==> src/rtl/zigzag_blok_sirala.sv <==
// Block/MCU sequencer in front of the zigzag normalizer.
// It tracks the coefficient position inside each 8x8 block and walks the
// Y/Cb/Cr blocks of every MCU and the MCUs of a frame. It also tells the
// Huffman decoder which table to use next, and forwards symbols through a
// single output register.

`ifndef RUN_BIT
`define RUN_BIT 4
`endif
`ifndef CAT_BIT
`define CAT_BIT 4
`endif

module zigzag_blok_sirala #(
  parameter int Y_BLOK  = 4,
  parameter int CB_BLOK = 1,
  parameter int CR_BLOK = 1,
  parameter int MCU_BIT = 16
) (
  input  logic                 clk_i,
  input  logic                 rstn_i,
  input  logic                 baslat_i,
  input  logic [MCU_BIT-1:0]   mcu_sayisi_i,
  input  logic [`RUN_BIT-1:0]  hd_run_i,
  input  logic [`CAT_BIT-1:0]  hd_cat_i,
  input  logic                 hd_gecerli_i,
  output logic                 hd_hazir_o,
  output logic                 hd_ac_o,
  output logic [1:0]           hd_bilesen_o,
  output logic [`RUN_BIT-1:0]  nz_run_o,
  output logic [`CAT_BIT-1:0]  nz_cat_o,
  output logic [1:0]           nz_bilesen_o,
  output logic                 nz_son_o,
  output logic                 nz_gecerli_o,
  input  logic                 nz_hazir_i,
  output logic                 tamam_o,
  output logic                 hata_o
);

  localparam int               TOPLAM_BLOK = Y_BLOK + CB_BLOK + CR_BLOK;
  localparam logic [2:0]       SON_BLOK    = 3'(TOPLAM_BLOK - 1);
  localparam logic [2:0]       Y_SINIR     = 3'(Y_BLOK);
  localparam logic [2:0]       CB_SINIR    = 3'(Y_BLOK + CB_BLOK);
  localparam logic [MCU_BIT-1:0] MCU_BIR   = MCU_BIT'(1);
  localparam logic [6:0]       BLOK_BOYU   = 7'd64;

  typedef enum logic [1:0] {
    BOSTA = 2'd0,
    DC    = 2'd1,
    AC    = 2'd2,
    HATA  = 2'd3
  } durum_t;

  durum_t               durum_q, durum_d;
  logic [6:0]           pos_q, pos_d;
  logic [2:0]           blok_q, blok_d;
  logic [MCU_BIT-1:0]   mcu_q, mcu_d;
  logic [MCU_BIT-1:0]   sayi_q, sayi_d;
  logic                 hata_q, hata_d;

  // Output register contents; kare_son marks the symbol that ends the frame.
  logic [`RUN_BIT-1:0]  run_q, run_d;
  logic [`CAT_BIT-1:0]  cat_q, cat_d;
  logic [1:0]           bil_q, bil_d;
  logic                 son_q, son_d;
  logic                 gecerli_q, gecerli_d;
  logic                 kare_son_q, kare_son_d;

  logic                 kabul;
  logic                 aktar;
  logic                 ileri;
  logic                 son_yeni;
  logic                 kare_son_yeni;
  logic                 blok_kapat;
  logic                 eob;
  logic                 zrl;
  logic [6:0]           pos_yeni;
  logic [1:0]           bilesen;

  // Component of the block currently being decoded.
  always_comb begin
    if (blok_q < Y_SINIR) begin
      bilesen = 2'd0;
    end else if (blok_q < CB_SINIR) begin
      bilesen = 2'd1;
    end else begin
      bilesen = 2'd2;
    end
  end

  assign hd_hazir_o   = ((durum_q == DC) || (durum_q == AC)) && (!gecerli_q || nz_hazir_i);
  assign hd_ac_o      = (durum_q == AC);
  assign hd_bilesen_o = bilesen;
  assign kabul        = hd_gecerli_i && hd_hazir_o;
  assign aktar        = gecerli_q && nz_hazir_i;

  assign nz_run_o     = run_q;
  assign nz_cat_o     = cat_q;
  assign nz_bilesen_o = bil_q;
  assign nz_son_o     = son_q;
  assign nz_gecerli_o = gecerli_q;
  assign tamam_o      = aktar && kare_son_q;
  assign hata_o       = hata_q;

  // Symbol classification and position advance; 7 bits hold up to 63+16.
  assign eob      = (hd_run_i == '0) && (hd_cat_i == '0);
  assign zrl      = (hd_run_i == `RUN_BIT'(15)) && (hd_cat_i == '0);
  assign pos_yeni = zrl ? (pos_q + 7'd16) : (pos_q + 7'(hd_run_i) + 7'd1);

  // Next-state, counter and output-register logic.
  always_comb begin
    // NOTE: every signal gets a default first so no path leaves one unassigned (no latches).
    durum_d       = durum_q;
    pos_d         = pos_q;
    blok_d        = blok_q;
    mcu_d         = mcu_q;
    sayi_d        = sayi_q;
    hata_d        = hata_q;
    run_d         = run_q;
    cat_d         = cat_q;
    bil_d         = bil_q;
    son_d         = son_q;
    gecerli_d     = aktar ? 1'b0 : gecerli_q;
    kare_son_d    = aktar ? 1'b0 : kare_son_q;
    ileri         = 1'b0;
    son_yeni      = 1'b0;
    kare_son_yeni = 1'b0;
    blok_kapat    = 1'b0;

    unique case (durum_q)
      BOSTA, HATA: begin
        // A zero-length frame is ignored; stay put.
        if (baslat_i && (mcu_sayisi_i != '0)) begin
          durum_d = DC;
          pos_d   = '0;
          blok_d  = '0;
          mcu_d   = '0;
          sayi_d  = mcu_sayisi_i;
          hata_d  = 1'b0;
        end
      end
      DC: begin
        if (kabul) begin
          ileri   = 1'b1;
          pos_d   = 7'd1;
          durum_d = AC;
        end
      end
      AC: begin
        if (kabul) begin
          if (eob) begin
            ileri      = 1'b1;
            son_yeni   = 1'b1;
            blok_kapat = 1'b1;
          end else if (pos_yeni < BLOK_BOYU) begin
            ileri = 1'b1;
            pos_d = pos_yeni;
          end else if (pos_yeni == BLOK_BOYU) begin
            ileri      = 1'b1;
            son_yeni   = 1'b1;
            blok_kapat = 1'b1;
          end else begin
            // Overflowing symbol is dropped; wait for a new frame start.
            hata_d  = 1'b1;
            durum_d = HATA;
          end
        end
      end
      default: durum_d = BOSTA;
    endcase

    // Block close: advance block/MCU, or finish the frame.
    if (blok_kapat) begin
      pos_d   = '0;
      durum_d = DC;
      if (blok_q == SON_BLOK) begin
        blok_d = '0;
        if (mcu_q == (sayi_q - MCU_BIR)) begin
          kare_son_yeni = 1'b1;
          mcu_d         = '0;
          durum_d       = BOSTA;
        end else begin
          mcu_d = mcu_q + MCU_BIR;
        end
      end else begin
        blok_d = blok_q + 3'd1;
      end
    end

    // Load the output register; hd_hazir_o guarantees it is free or draining.
    if (ileri) begin
      run_d      = hd_run_i;
      cat_d      = hd_cat_i;
      bil_d      = bilesen;
      son_d      = son_yeni;
      gecerli_d  = 1'b1;
      kare_son_d = kare_son_yeni;
    end
  end

  // State, counters and output register.
  always_ff @(posedge clk_i or negedge rstn_i) begin
    if (!rstn_i) begin
      durum_q    <= BOSTA;
      pos_q      <= '0;
      blok_q     <= '0;
      mcu_q      <= '0;
      sayi_q     <= '0;
      hata_q     <= 1'b0;
      run_q      <= '0;
      cat_q      <= '0;
      bil_q      <= '0;
      son_q      <= 1'b0;
      gecerli_q  <= 1'b0;
      kare_son_q <= 1'b0;
    end else begin
      // NOTE: non-blocking assignments so every register samples pre-edge values.
      durum_q    <= durum_d;
      pos_q      <= pos_d;
      blok_q     <= blok_d;
      mcu_q      <= mcu_d;
      sayi_q     <= sayi_d;
      hata_q     <= hata_d;
      run_q      <= run_d;
      cat_q      <= cat_d;
      bil_q      <= bil_d;
      son_q      <= son_d;
      gecerli_q  <= gecerli_d;
      kare_son_q <= kare_son_d;
    end
  end

endmodule
==> config.mk <==
export PLATFORM = asap7
export DESIGN_NAME = zigzag_blok_sirala
export DESIGN_NICKNAME = d
export VERILOG_FILES = /design/src/rtl/zigzag_blok_sirala.sv
export SDC_FILE = /design/constraint.sdc
export NUM_CORES = 1
export LEC_CHECK = 0
export BUFFER_PORTS_ARGS = -buffer_cell BUFx4_ASAP7_75t_R
export CORE_MARGIN = 1
export CORE_UTILIZATION = 55
export CORNER = TC
export CTS_CLUSTER_DIAMETER = 15
export DETAILED_ROUTE_END_ITERATION = 10
export PLACE_DENSITY = 0.87
export SLEW_MARGIN = 40
export SYNTH_ARGS = -nofsm -noshare
export SYNTH_HDL_FRONTEND = slang
export SYNTH_SLANG_ARGS = --single-unit
export TNS_END_PERCENT = 50
==> constraint.sdc <==
# times in ps, capacitances in fF
create_clock -name clk_i -period 575 [get_ports clk_i]
set_input_delay 57.5 -clock clk_i [delete_from_list [all_inputs] [get_ports clk_i]]
set_output_delay 57.5 -clock clk_i [all_outputs]
set_load 1 [all_outputs]
==> impl_summary.txt, run 1 <==
----------------------------------------------------
[Route]
  Total number of vias ... 4452
  DRT iter0 DRCs ... 152
  M4 WL ... between 100 and 150 um
  M2 routed wirelength after detailed routing ... around 400 um
  Length of routed M3 wiring ... 585 um
  Post-DRT Antenna Nets ... 0
  Total length of routed wires ... 1130 um
  Routed length per instance ... ~1.8 um
  Via density ... 7.10
  Number of optimization iterations in the first detailed-route pass ... 4
  Residual DRC ... 0

[Synthesis]
  Post-synth cell types ... 46
  Mean post-synth cell area ... 0.136 um^2
  Sequential cell area fraction in the yosys report ... between 30% and 40%
  Register bit total from synthesis ... 58
  Ys flop type ... DFFASRHQNx1_ASAP7_75t_R
  Number of cells produced by synthesis ... 448
  Yosys top cell by area ... DFFASRHQNx1_ASAP7_75t_R
  Synth top area share ... 36.2%
  Area of the mapped netlist ... 60.8 um^2
  Yosys warns ... 1
  Dominant cells by area after synthesis ... DFFASRHQNx1_ASAP7_75t_R 36%, XNOR2x2_ASAP7_75t_R 4.7%, INVx1_ASAP7_75t_R 4.5%
  FFs w/ async S/R, synth ... 100%

[Timing]
  RSZ-0062 raised after global routing ... no
  Time the final worst path needs with I/O delays and setup ... 507 ps
  Achievable frequency ... about 2 GHz
  Hold Vio Cnt, Final ... 0
  Maximum clock skew at final layout ... 7.27 ps
  Slew @ Worst Pin ... 143 ps
  Max Transition Viols Final ... 0
  Share of the cycle needed by the critical path after routing ... 88.1%
  TNS Setup ... 0 ps
  Setup violators final ... 0
  Max-slew headroom ... 55.4%

[Floorplanning]
  Placeable core area ... 107 um^2
  Effective utilization at floorplan ... 56.6%
  Die span in y ... roughly 13 um
  Floorplan die area ... 157 um^2
  Count of standard-cell rows ... 38
  Horizontal extent of the die ... ~13 um
  Number of top-level pins ... 47

[Place]
  HPWL after detailed placement ... 864 um
  Last weighted congestion value of the routability-driven placer ... 0.559
  Post-place instance area ... slightly below 70 um^2
  Port-buffer cells ... 46

[Clock tree]
  Clock Tree Buf Depth ... 2
  Skew-Pair Late Insertion Delay ... between 60 and 70 ps
  H-tree lvl count ... 3
  TritonCTS Sinks ... 58
  Number of buffers created by CTS ... 9
  Number of cells upsized or downsized after cts ... 0
  Root Driver ... BUFx2_ASAP7_75t_R
  Setup Buffers After CTS ... 0
  CTS clk-pin slew, worst paths ... 36 ps
  Quantity of hold-fixing buffers added after cts ... 0
  TritonCTS clock tree ... done

[Critical path]
  Delay contributed by the slowest stage of the critical path ... 74 ps
  Ordered cell list for the critical path ... AND2x2, FAx1, INVx1, FAx1, XNOR2x1, XNOR2x2, OR5x1, AO21x1, OAI21x1, BUFx3, AND3x1, OA22x2
  Req. time, crit path ... ~620 ps
  CP max FO ... 24
  Most Frequent Cell on Critical Path ... FAx1_ASAP7_75t_R
  Worst Path Class, Setup ... flip-flop to flip-flop
  Type of element capturing the critical path ... flip-flop
  Worst-path cell with the longest stage delay ... DFFASRHQNx1_ASAP7_75t_R
  Arrival time reported for the critical path endpoint ... 554 ps
  Element type at the critical path start ... flip-flop

[Power and ir drop]
  Total power per unit cell area ... 8170 mW/mm^2
  Peak supply drop ... 2710 uV
  Leakage power summed over all cells ... 50.6 nW

[Layout]
  Fraction of final layout cells sized beyond drive strength 1 ... 35.2%
  Layout overhead on the synthesized area ... 15.2%
  Number of antenna repair diodes ... 0
  Design Area, Final ... 70.0 um^2
  Total number of nets in the final design ... between 500 and 600
  Most frequent standard cell in the layout excluding fill and tap cells ... INVx1_ASAP7_75t_R
  Leading cell types in the layout, fill and taps excluded ... 63 x INVx1_ASAP7_75t_R, 58 x DFFASRHQNx1_ASAP7_75t_R, 58 x TIEHIx1_ASAP7_75t_R

[GRT]
  Largest net degree at the start of global routing ... 59
  Global router's overall resource usage ... 9.32%
  Congestion Overflow GR ... 0
  Wire length of the first global-routing pass ... ~1900 um
  Via count of the first global-routing pass ... 4181

[Min path]
  Min-Delay Path Class ... primary input to asynchronous set/reset pin

[Run]
  Count of maximum capacitance violations ... 0

[Outcome]
  Run status ... completed

----------------------------------------------------
## stage by stage
step | instances | worst slack [ps] | hold WS (ps) | power, mW | utilization (%)
floorplan | 505 | 113 | 36.3 | 0.447 | -
detailed placement | 611 | 55.2 | 70.7 | 0.497 | 63.9
global route | 627 | 56.6 | 9.37 | 0.594 | 65.2
global placement | 611 | 69.1 | 70.1 | 0.489 | 63.9
finish | 627 | 68.4 | 12.7 | 0.572 | 65.2
CTS | 627 | 72.6 | 14.5 | 0.571 | 65.2
## power breakdown
part / switching, mW / internal (mW)
logic: 0.150 / 0.159
registers: 0.0432 / 0.144
clock network: 0.0487 / 0.0274
total: 0.242 / 0.330
## Yosys cell counts (2+ instances only)
| cell type | count |
|---|---|
| OR3x1_ASAP7_75t_R | 12 |
| NOR2x1_ASAP7_75t_R | 27 |
| XNOR2x2_ASAP7_75t_R | 18 |
| BUFx2_ASAP7_75t_R | 10 |
| AND3x1_ASAP7_75t_R | 24 |
| FAx1_ASAP7_75t_R | 2 |
| OA211x2_ASAP7_75t_R | 9 |
| AOI211x1_ASAP7_75t_R | 3 |
| AND4x2_ASAP7_75t_R | 5 |
| NAND3x1_ASAP7_75t_R | 2 |
| BUFx3_ASAP7_75t_R | 3 |
| DFFASRHQNx1_ASAP7_75t_R | 58 |
| OAI21x1_ASAP7_75t_R | 4 |
| AO22x1_ASAP7_75t_R | 4 |
| AO21x2_ASAP7_75t_R | 4 |
| AND5x1_ASAP7_75t_R | 8 |
| OR4x2_ASAP7_75t_R | 3 |
| AND4x1_ASAP7_75t_R | 6 |
| AOI21x1_ASAP7_75t_R | 2 |
| AO221x1_ASAP7_75t_R | 4 |
| OR2x2_ASAP7_75t_R | 22 |
| AO32x1_ASAP7_75t_R | 4 |
| AO21x1_ASAP7_75t_R | 29 |
| AO31x2_ASAP7_75t_R | 11 |
| AND2x2_ASAP7_75t_R | 22 |
| INVx1_ASAP7_75t_R | 63 |
| XOR2x1_ASAP7_75t_R | 2 |
| OR5x1_ASAP7_75t_R | 7 |
| OR4x1_ASAP7_75t_R | 9 |
| BUFx6f_ASAP7_75t_R | 3 |
| NAND2x1_ASAP7_75t_R | 25 |
| OA21x2_ASAP7_75t_R | 26 |
| XOR2x2_ASAP7_75t_R | 4 |
## cell type report
type	count	area [um^2]
tap	76	2.22
clock buffer	10	0.860
clock inverter	6	0.481
fill	557	37.4
multi-input combinational	309	34.4
inverter	63	2.76
tie	58	2.54
sequential	58	22.0
timing repair buffer	47	4.78
## routing by layer
layer  global-route usage, %  up-vias  part of all wire, %
M1                         -     1688                    -
M3                      18.7      288                   52
M6                         0        0                0.088
M7                         0        -                    0
M4                      2.55       44                  9.1
M5                      3.18        2                  3.6
M2                      21.3     2430                   35
## flip-flops by register name, summed over array words and instances, names as in the netlist
register and flops:
pos_q 7, nz_gecerli_o 1, kare_son_q 1, blok_q 3
nz_son_o 1, sayi_q 16, nz_run_o 4, nz_cat_o 4
mcu_q 16, hata_o 1, durum_q 2, nz_bilesen_o 2
## cells by family after synthesis
group	share of synthesized area [%]
buffers and inverters	7.17
AND/OR/NAND/NOR	27.7
AO/OA/AOI/OAI	21.5
other	0.0719
XOR/XNOR	6.67
flip-flops	36.2
adder cells (fa/ha/maj)	0.671
## final timing paths
path / from / slack (ps) / cells after the start / to
min: rstn_i / 13 / 1 / pos_q[2]
min in group clk_i: hd_cat_i[1] / 16 / 2 / nz_cat_o[1]
min reg2reg: nz_run_o[2] / 69 / 2 / nz_run_o[2]
max: pos_q[0] / 68 / 12 / mcu_q[1]
max in group asynchronous: rstn_i / 518 / 1 / mcu_q[7]
max reg2reg: pos_q[0] / 68 / 12 / mcu_q[1]
## critical path: cells and delay by family (launching register included)
kind | cells | cell delay, ps
adders and majority gates | 2 | 63
buffers and inverters | 2 | 65
AOI/OAI and AO/OA | 3 | 94
DFF | 1 | 74
and+or+nand+nor | 3 | 115
xor gates and xnor gates | 2 | 67
Power figures use the tool's default switching activity.
==> run 2, diff against run 1 <==
Settings changed: CELL_PAD_IN_SITES_DETAIL_PLACEMENT set to 1, CELL_PAD_IN_SITES_GLOBAL_PLACEMENT set to 1, CORE_UTILIZATION 55 to 48, PLACE_DENSITY 0.87 to 0.92.
Clock period 575 ps to 516 ps, I/O delays scaled along.
==> impl_summary.txt, run 2 (synthesis results as in run 1) <==
----------------------------------------------------
[Outcome]
  Run status ... completed

[GRT]
  Global router's overall resource usage ... 9.22%
  Largest net degree at the start of global routing ... 59
  Congestion Overflow GR ... 0
  Wire length of the first global-routing pass ... 2120 um
  Via count of the first global-routing pass ... ~4400

[Clock tree]
  H-tree lvl count ... 3
  Setup Buffers After CTS ... 0
  TritonCTS Sinks ... 58
  Quantity of hold-fixing buffers added after cts ... 0
  Number of cells upsized or downsized after cts ... 0
  Root Driver ... BUFx4_ASAP7_75t_R
  CTS clk-pin slew, worst paths ... 20 ps
  Skew-Pair Late Insertion Delay ... 62 ps
  TritonCTS clock tree ... done
  Number of buffers created by CTS ... 9
  Clock Tree Buf Depth ... 2

[Run]
  Count of maximum capacitance violations ... 0

[Layout]
  Leading cell types in the layout, fill and taps excluded ... 63 x INVx1_ASAP7_75t_R, 58 x DFFASRHQNx1_ASAP7_75t_R, 58 x TIEHIx1_ASAP7_75t_R
  Largest registers ranked by flip-flop count ... mcu_q x16, sayi_q x16, pos_q x7
  Fillers ... between 800 and 900
  Total number of nets in the final design ... between 500 and 600
  Most frequent standard cell in the layout excluding fill and tap cells ... INVx1_ASAP7_75t_R
  Number of antenna repair diodes ... 0
  Fraction of final layout cells sized beyond drive strength 1 ... 35.6%
  Storage cell area ... 22.0 um^2
  Area of combinational cells with multiple inputs ... 34.4 um^2
  Layout overhead on the synthesized area ... 17.1%

[Timing]
  Setup violators final ... 0
  Slew @ Worst Pin ... 150 ps
  Achievable frequency ... 2.06 GHz
  TNS Setup ... 0 ps
  Max Transition Viols Final ... 0
  Post-layout worst setup margin ... 31.7 ps
  RSZ-0062 raised after global routing ... no
  Maximum clock skew at final layout ... 4.22 ps
  Time the final worst path needs with I/O delays and setup ... 484 ps
  Share of the cycle needed by the critical path after routing ... around 94%
  Max-slew headroom ... 53.3%
  Hold Vio Cnt, Final ... 0

[Route]
  Total number of vias ... 4479
  Post-DRT Antenna Nets ... 0
  Number of optimization iterations in the first detailed-route pass ... 3
  Total length of routed wires ... 1280 um
  Residual DRC ... 0
  Via density ... 7.04
  Routed length per instance ... 2.01 um
  DRT iter0 DRCs ... ~110

[Place]
  Last weighted congestion value of the routability-driven placer ... 0.545
  Port-buffer cells ... 46
  Worst setup timing slack at the placement stage ... 10.1 ps
  HPWL after detailed placement ... 949 um

[Power and ir drop]
  Gate power share ... 52.2%
  Clock Power Share ... 17.5%
  Total power per unit cell area ... 9530 mW/mm^2
  Leakage power summed over all cells ... 52.3 nW
  Internal Power ... 411 uW
  Sw Share ... 39.3%
  Sequential power share ... 30.3%
  Net switching power ... 267 uW
  Peak supply drop ... 3830 uV

[Floorplanning]
  Number of top-level pins ... 47
  Die span in y ... approximately 13 um
  Floorplan die area ... 176 um^2
  Effective utilization at floorplan ... 49.1%
  Count of standard-cell rows ... 41
  Placeable core area ... 124 um^2
  Horizontal extent of the die ... about 13 um

[Critical path]
  Arrival time reported for the critical path endpoint ... 540 ps
  Type of element capturing the critical path ... flip-flop
  Element type at the critical path start ... flip-flop
  CP max FO ... 10
  Worst-case register-to-register setup slack ... about 32 ps
  Critical path launch point ... pos_q[0]
  Req. time, crit path ... 572 ps
  Launching point of the worst reg2reg path ... pos_q[0]
  Worst Path Class, Setup ... flip-flop to flip-flop

[Min path]
  Min-Delay Path Class ... primary input to asynchronous set/reset pin

----------------------------------------------------
-- run 2: per-layer routing --
metal / wire length (um) / track usage, % / up-vias
M4: 93 / 2.72 / 44
M5: 36 / 2.89 / 0
M2: 488 / 21.2 / 2522
M6: 0 / 0 / 0
M7: 0 / 0 / -
M1: - / - / 1695
M3: 662 / 18.5 / 218
-- run 2: per-stage QoR --
step           instance area (um^2)  util [%]  hold slack (ps)  total power [mW]  instances
5_1_grt                        71.2      57.5             11.7             0.704        636
3_3_place_gp                   69.2      55.9             70.0             0.552        620
4_1_cts                        71.2      57.5             14.1             0.679        636
3_5_place_dp                   69.2      55.9             71.0             0.560        620
6_report                       71.2      57.5             11.4             0.678        636
2_1_floorplan                  63.3         -             30.4             0.498        505
-- run 2: worst max-delay path, stage by stage (launching register included) --
cell,delay [ps]
DFFASRHQNx1_ASAP7_75t_R,65
AND2x2_ASAP7_75t_R,29
FAx1_ASAP7_75t_R,29
INVx1_ASAP7_75t_R,20
FAx1_ASAP7_75t_R,32
XNOR2x1_ASAP7_75t_R,29
XNOR2x2_ASAP7_75t_R,38
OR5x1_ASAP7_75t_R,46
AO21x1_ASAP7_75t_R,48
OAI21x1_ASAP7_75t_R,52
AOI211x1_ASAP7_75t_R,47
AO221x1_ASAP7_75t_R,39
-- run 2: final cells by class --
type,instances,area share [%]
clock buffer,16,2.81
inverter,63,3.87
multi-input combinational,309,48.4
sequential,58,30.9
tap,82,3.36
tie,58,3.56
timing repair buffer,50,7.17
-- run 2: path summary, 6_finish.rpt --
check,to,cells after the start
setup reg to reg,pos_q[5],11
hold / removal,pos_q[2],1
min in group clk_i,sayi_q[7],2
max in group asynchronous,mcu_q[0],1
hold reg to reg,nz_cat_o[0],2
setup / recovery,pos_q[5],11
-- run 2: power by group through the flow --
stage	registers (mW)	logic, mW	clock network (mW)
2_1_floorplan	0.202	0.295	0
3_3_place_gp	0.206	0.345	0
3_5_place_dp	0.208	0.352	0
4_1_cts	0.205	0.354	0.119
5_1_grt	0.208	0.372	0.124
6_report	0.205	0.354	0.118
==> run 3, diff against run 2 <==
Clock period 516 ps to 460 ps, I/O delays scaled along.
==> impl_summary.txt, run 3 (synthesis results as in run 1) <==
----------------------------------------------------
[Route]
  DRT iter0 DRCs ... around 140
  Residual DRC ... 0
  Via density ... 7.01
  Total number of vias ... 4594
  Post-DRT Antenna Nets ... 0
  Routed length per instance ... 2.04 um
  Number of optimization iterations in the first detailed-route pass ... 4
  Total length of routed wires ... 1330 um

[Place]
  Last weighted congestion value of the routability-driven placer ... 0.554
  Post-place instance area ... a little over 70 um^2
  Worst setup timing slack at the placement stage ... -16.7 ps
  HPWL after detailed placement ... 1000 um
  Port-buffer cells ... 46

[Timing]
  Post-layout worst setup margin ... approximately 2.0 ps
  Share of the cycle needed by the critical path after routing ... 99.6%
  Hold Vio Cnt, Final ... 0
  RSZ-0062 raised after global routing ... yes
  Time the final worst path needs with I/O delays and setup ... 458 ps
  Max Transition Viols Final ... 0
  Maximum clock skew at final layout ... about 4.5 ps
  Achievable frequency ... roughly 2.2 GHz
  Worst Hold Margin ... about 1.8 ps
  Slew @ Worst Pin ... between 150 and 200 ps
  Max-slew headroom ... 51.3%
  Setup violators final ... 0
  TNS Setup ... 0 ps

[Layout]
  Number of antenna repair diodes ... 0
  Leading cell types in the layout, fill and taps excluded ... 63 x INVx1_ASAP7_75t_R, 58 x DFFASRHQNx1_ASAP7_75t_R, 58 x TIEHIx1_ASAP7_75t_R
  Design Area, Final ... 72.7 um^2
  Area of combinational cells with multiple inputs ... around 34 um^2
  Total number of nets in the final design ... roughly 600
  Fillers ... 923
  Fraction of final layout cells sized beyond drive strength 1 ... 37.9%
  Layout overhead on the synthesized area ... 19.6%
  Largest registers ranked by flip-flop count ... mcu_q x16, sayi_q x16, pos_q x7
  Storage cell area ... 22.0 um^2
  Most frequent standard cell in the layout excluding fill and tap cells ... INVx1_ASAP7_75t_R

[Power and ir drop]
  Sw Share ... between 30% and 40%
  Total power per unit cell area ... 10600 mW/mm^2
  Clock Power Share ... 16.0%
  Gate power share ... 54.5%
  Peak supply drop ... 3830 uV
  Net switching power ... a little over 300 uW
  Sequential power share ... 29.5%
  Internal Power ... 461 uW
  Leakage power summed over all cells ... 55.2 nW

[Critical path]
  Worst-path cell with the longest stage delay ... DFFASRHQNx1_ASAP7_75t_R
  Ordered cell list for the critical path ... AND2x2, FAx1, INVx1, FAx1, XNOR2x1, XNOR2x2, OR5x1, AO21x2, OAI21x1, BUFx3, AND3x1, OA21x2
  Delay contributed by the slowest stage of the critical path ... between 60 and 70 ps
  Capture instance of the worst register-to-register path ... mcu_q[6]
  Kind of cell with the highest combined delay on the critical path ... simple AND/OR/NAND/NOR gates
  Worst-case register-to-register setup slack ... 2 ps
  Element type at the critical path start ... flip-flop
  Most Frequent Cell on Critical Path ... FAx1_ASAP7_75t_R
  Arrival time reported for the critical path endpoint ... just over 500 ps
  Logic depth of the worst register-to-register path ... 12
  Worst Path Class, Setup ... flip-flop to flip-flop
  CP max FO ... 7
  Crit path buffers/inverters ... 2
  Req. time, crit path ... 505 ps
  Type of element capturing the critical path ... flip-flop
  Launching point of the worst reg2reg path ... pos_q[0]

[Clock tree]
  Quantity of hold-fixing buffers added after cts ... 0
  H-tree lvl count ... 3
  TritonCTS Sinks ... between 50 and 60
  Skew-Pair Late Insertion Delay ... 63 ps
  Clock Tree Buf Depth ... 2
  TritonCTS clock tree ... done
  CTS clk-pin slew, worst paths ... 23 ps
  Root Driver ... BUFx4_ASAP7_75t_R
  Number of buffers created by CTS ... 9

[GRT]
  Congestion Overflow GR ... 0
  Largest net degree at the start of global routing ... 59
  Via count of the first global-routing pass ... 4476
  Global router's overall resource usage ... 9.34%
  Wire length of the first global-routing pass ... 2150 um

[Floorplanning]
  Floorplan die area ... 176 um^2
  Placeable core area ... 124 um^2
  Number of top-level pins ... 47
  Effective utilization at floorplan ... ~49%
  Count of standard-cell rows ... 41
  Die span in y ... about 13 um
  Horizontal extent of the die ... 13.3 um

[Run]
  Count of maximum capacitance violations ... 0

[Outcome]
  Run status ... completed

[Min path]
  Min-Delay Path Class ... primary input to asynchronous set/reset pin

----------------------------------------------------
-- run 3: changes by cell type in the layout (fill, tap and decap cells not counted), sizes merged --
cell | before | now
BUF | 66 | 82
INV | 63 | 66
-- run 3: repair_timing --
action | in CTS | in global routing
endpoints found under the setup margin | 25 | 31
pin swaps | 0 | 14
setup buffers | 0 | 1
resized for setup | 1 | 4
cloned | 0 | 2
-- run 3: metal layers --
metal	track usage, %	vias up	wire length, um
M1	-	1736	-
M2	21.3	2559	507
M3	19.3	242	679
M4	2.00	55	98
M5	3.12	2	47
M6	0	0	0
M7	0	-	0
-- run 3: worst max-delay path by stage --
stage	startpoint	to	slack, ps	cells past startpoint
global placement	hd_run_i[0]	pos_q[5]	-5	14
CTS	pos_q[0]	mcu_q[1]	2	12
floorplan	pos_q[0]	mcu_q[5]	3	13
global route	pos_q[0]	mcu_q[13]	-12	12
detailed placement	hd_run_i[0]	pos_q[5]	-17	14
finish	pos_q[0]	mcu_q[6]	2	12
-- run 3: final cells by class --
type | count | share of cell area [%]
well taps | 82 | 3.29
tie cells | 58 | 3.49
repair buffers | 69 | 9.38
inverters | 63 | 3.79
clock inverters | 3 | 0.321
clock buffers | 13 | 2.16
multi-input cells | 309 | 47.3
flip-flops and latches | 58 | 30.2
-- run 3: through the flow --
stage                     util, %  cells  total power [mW]
final                        58.8    655             0.768
after global routing         58.8    655             0.798
after CTS                    58.5    652             0.769
after detailed placement     57.1    636             0.645
after global placement       57.1    636             0.633
after floorplan                 -    505             0.558
-- run 3: power groups by stage --
stage / registers (mW) / clock network, mW / logic (mW)
floorplan: 0.227 / 0 / 0.331
global placement: 0.228 / 0 / 0.405
detailed placement: 0.230 / 0 / 0.415
CTS: 0.227 / 0.124 / 0.418
global route: 0.230 / 0.129 / 0.439
finish: 0.227 / 0.123 / 0.419
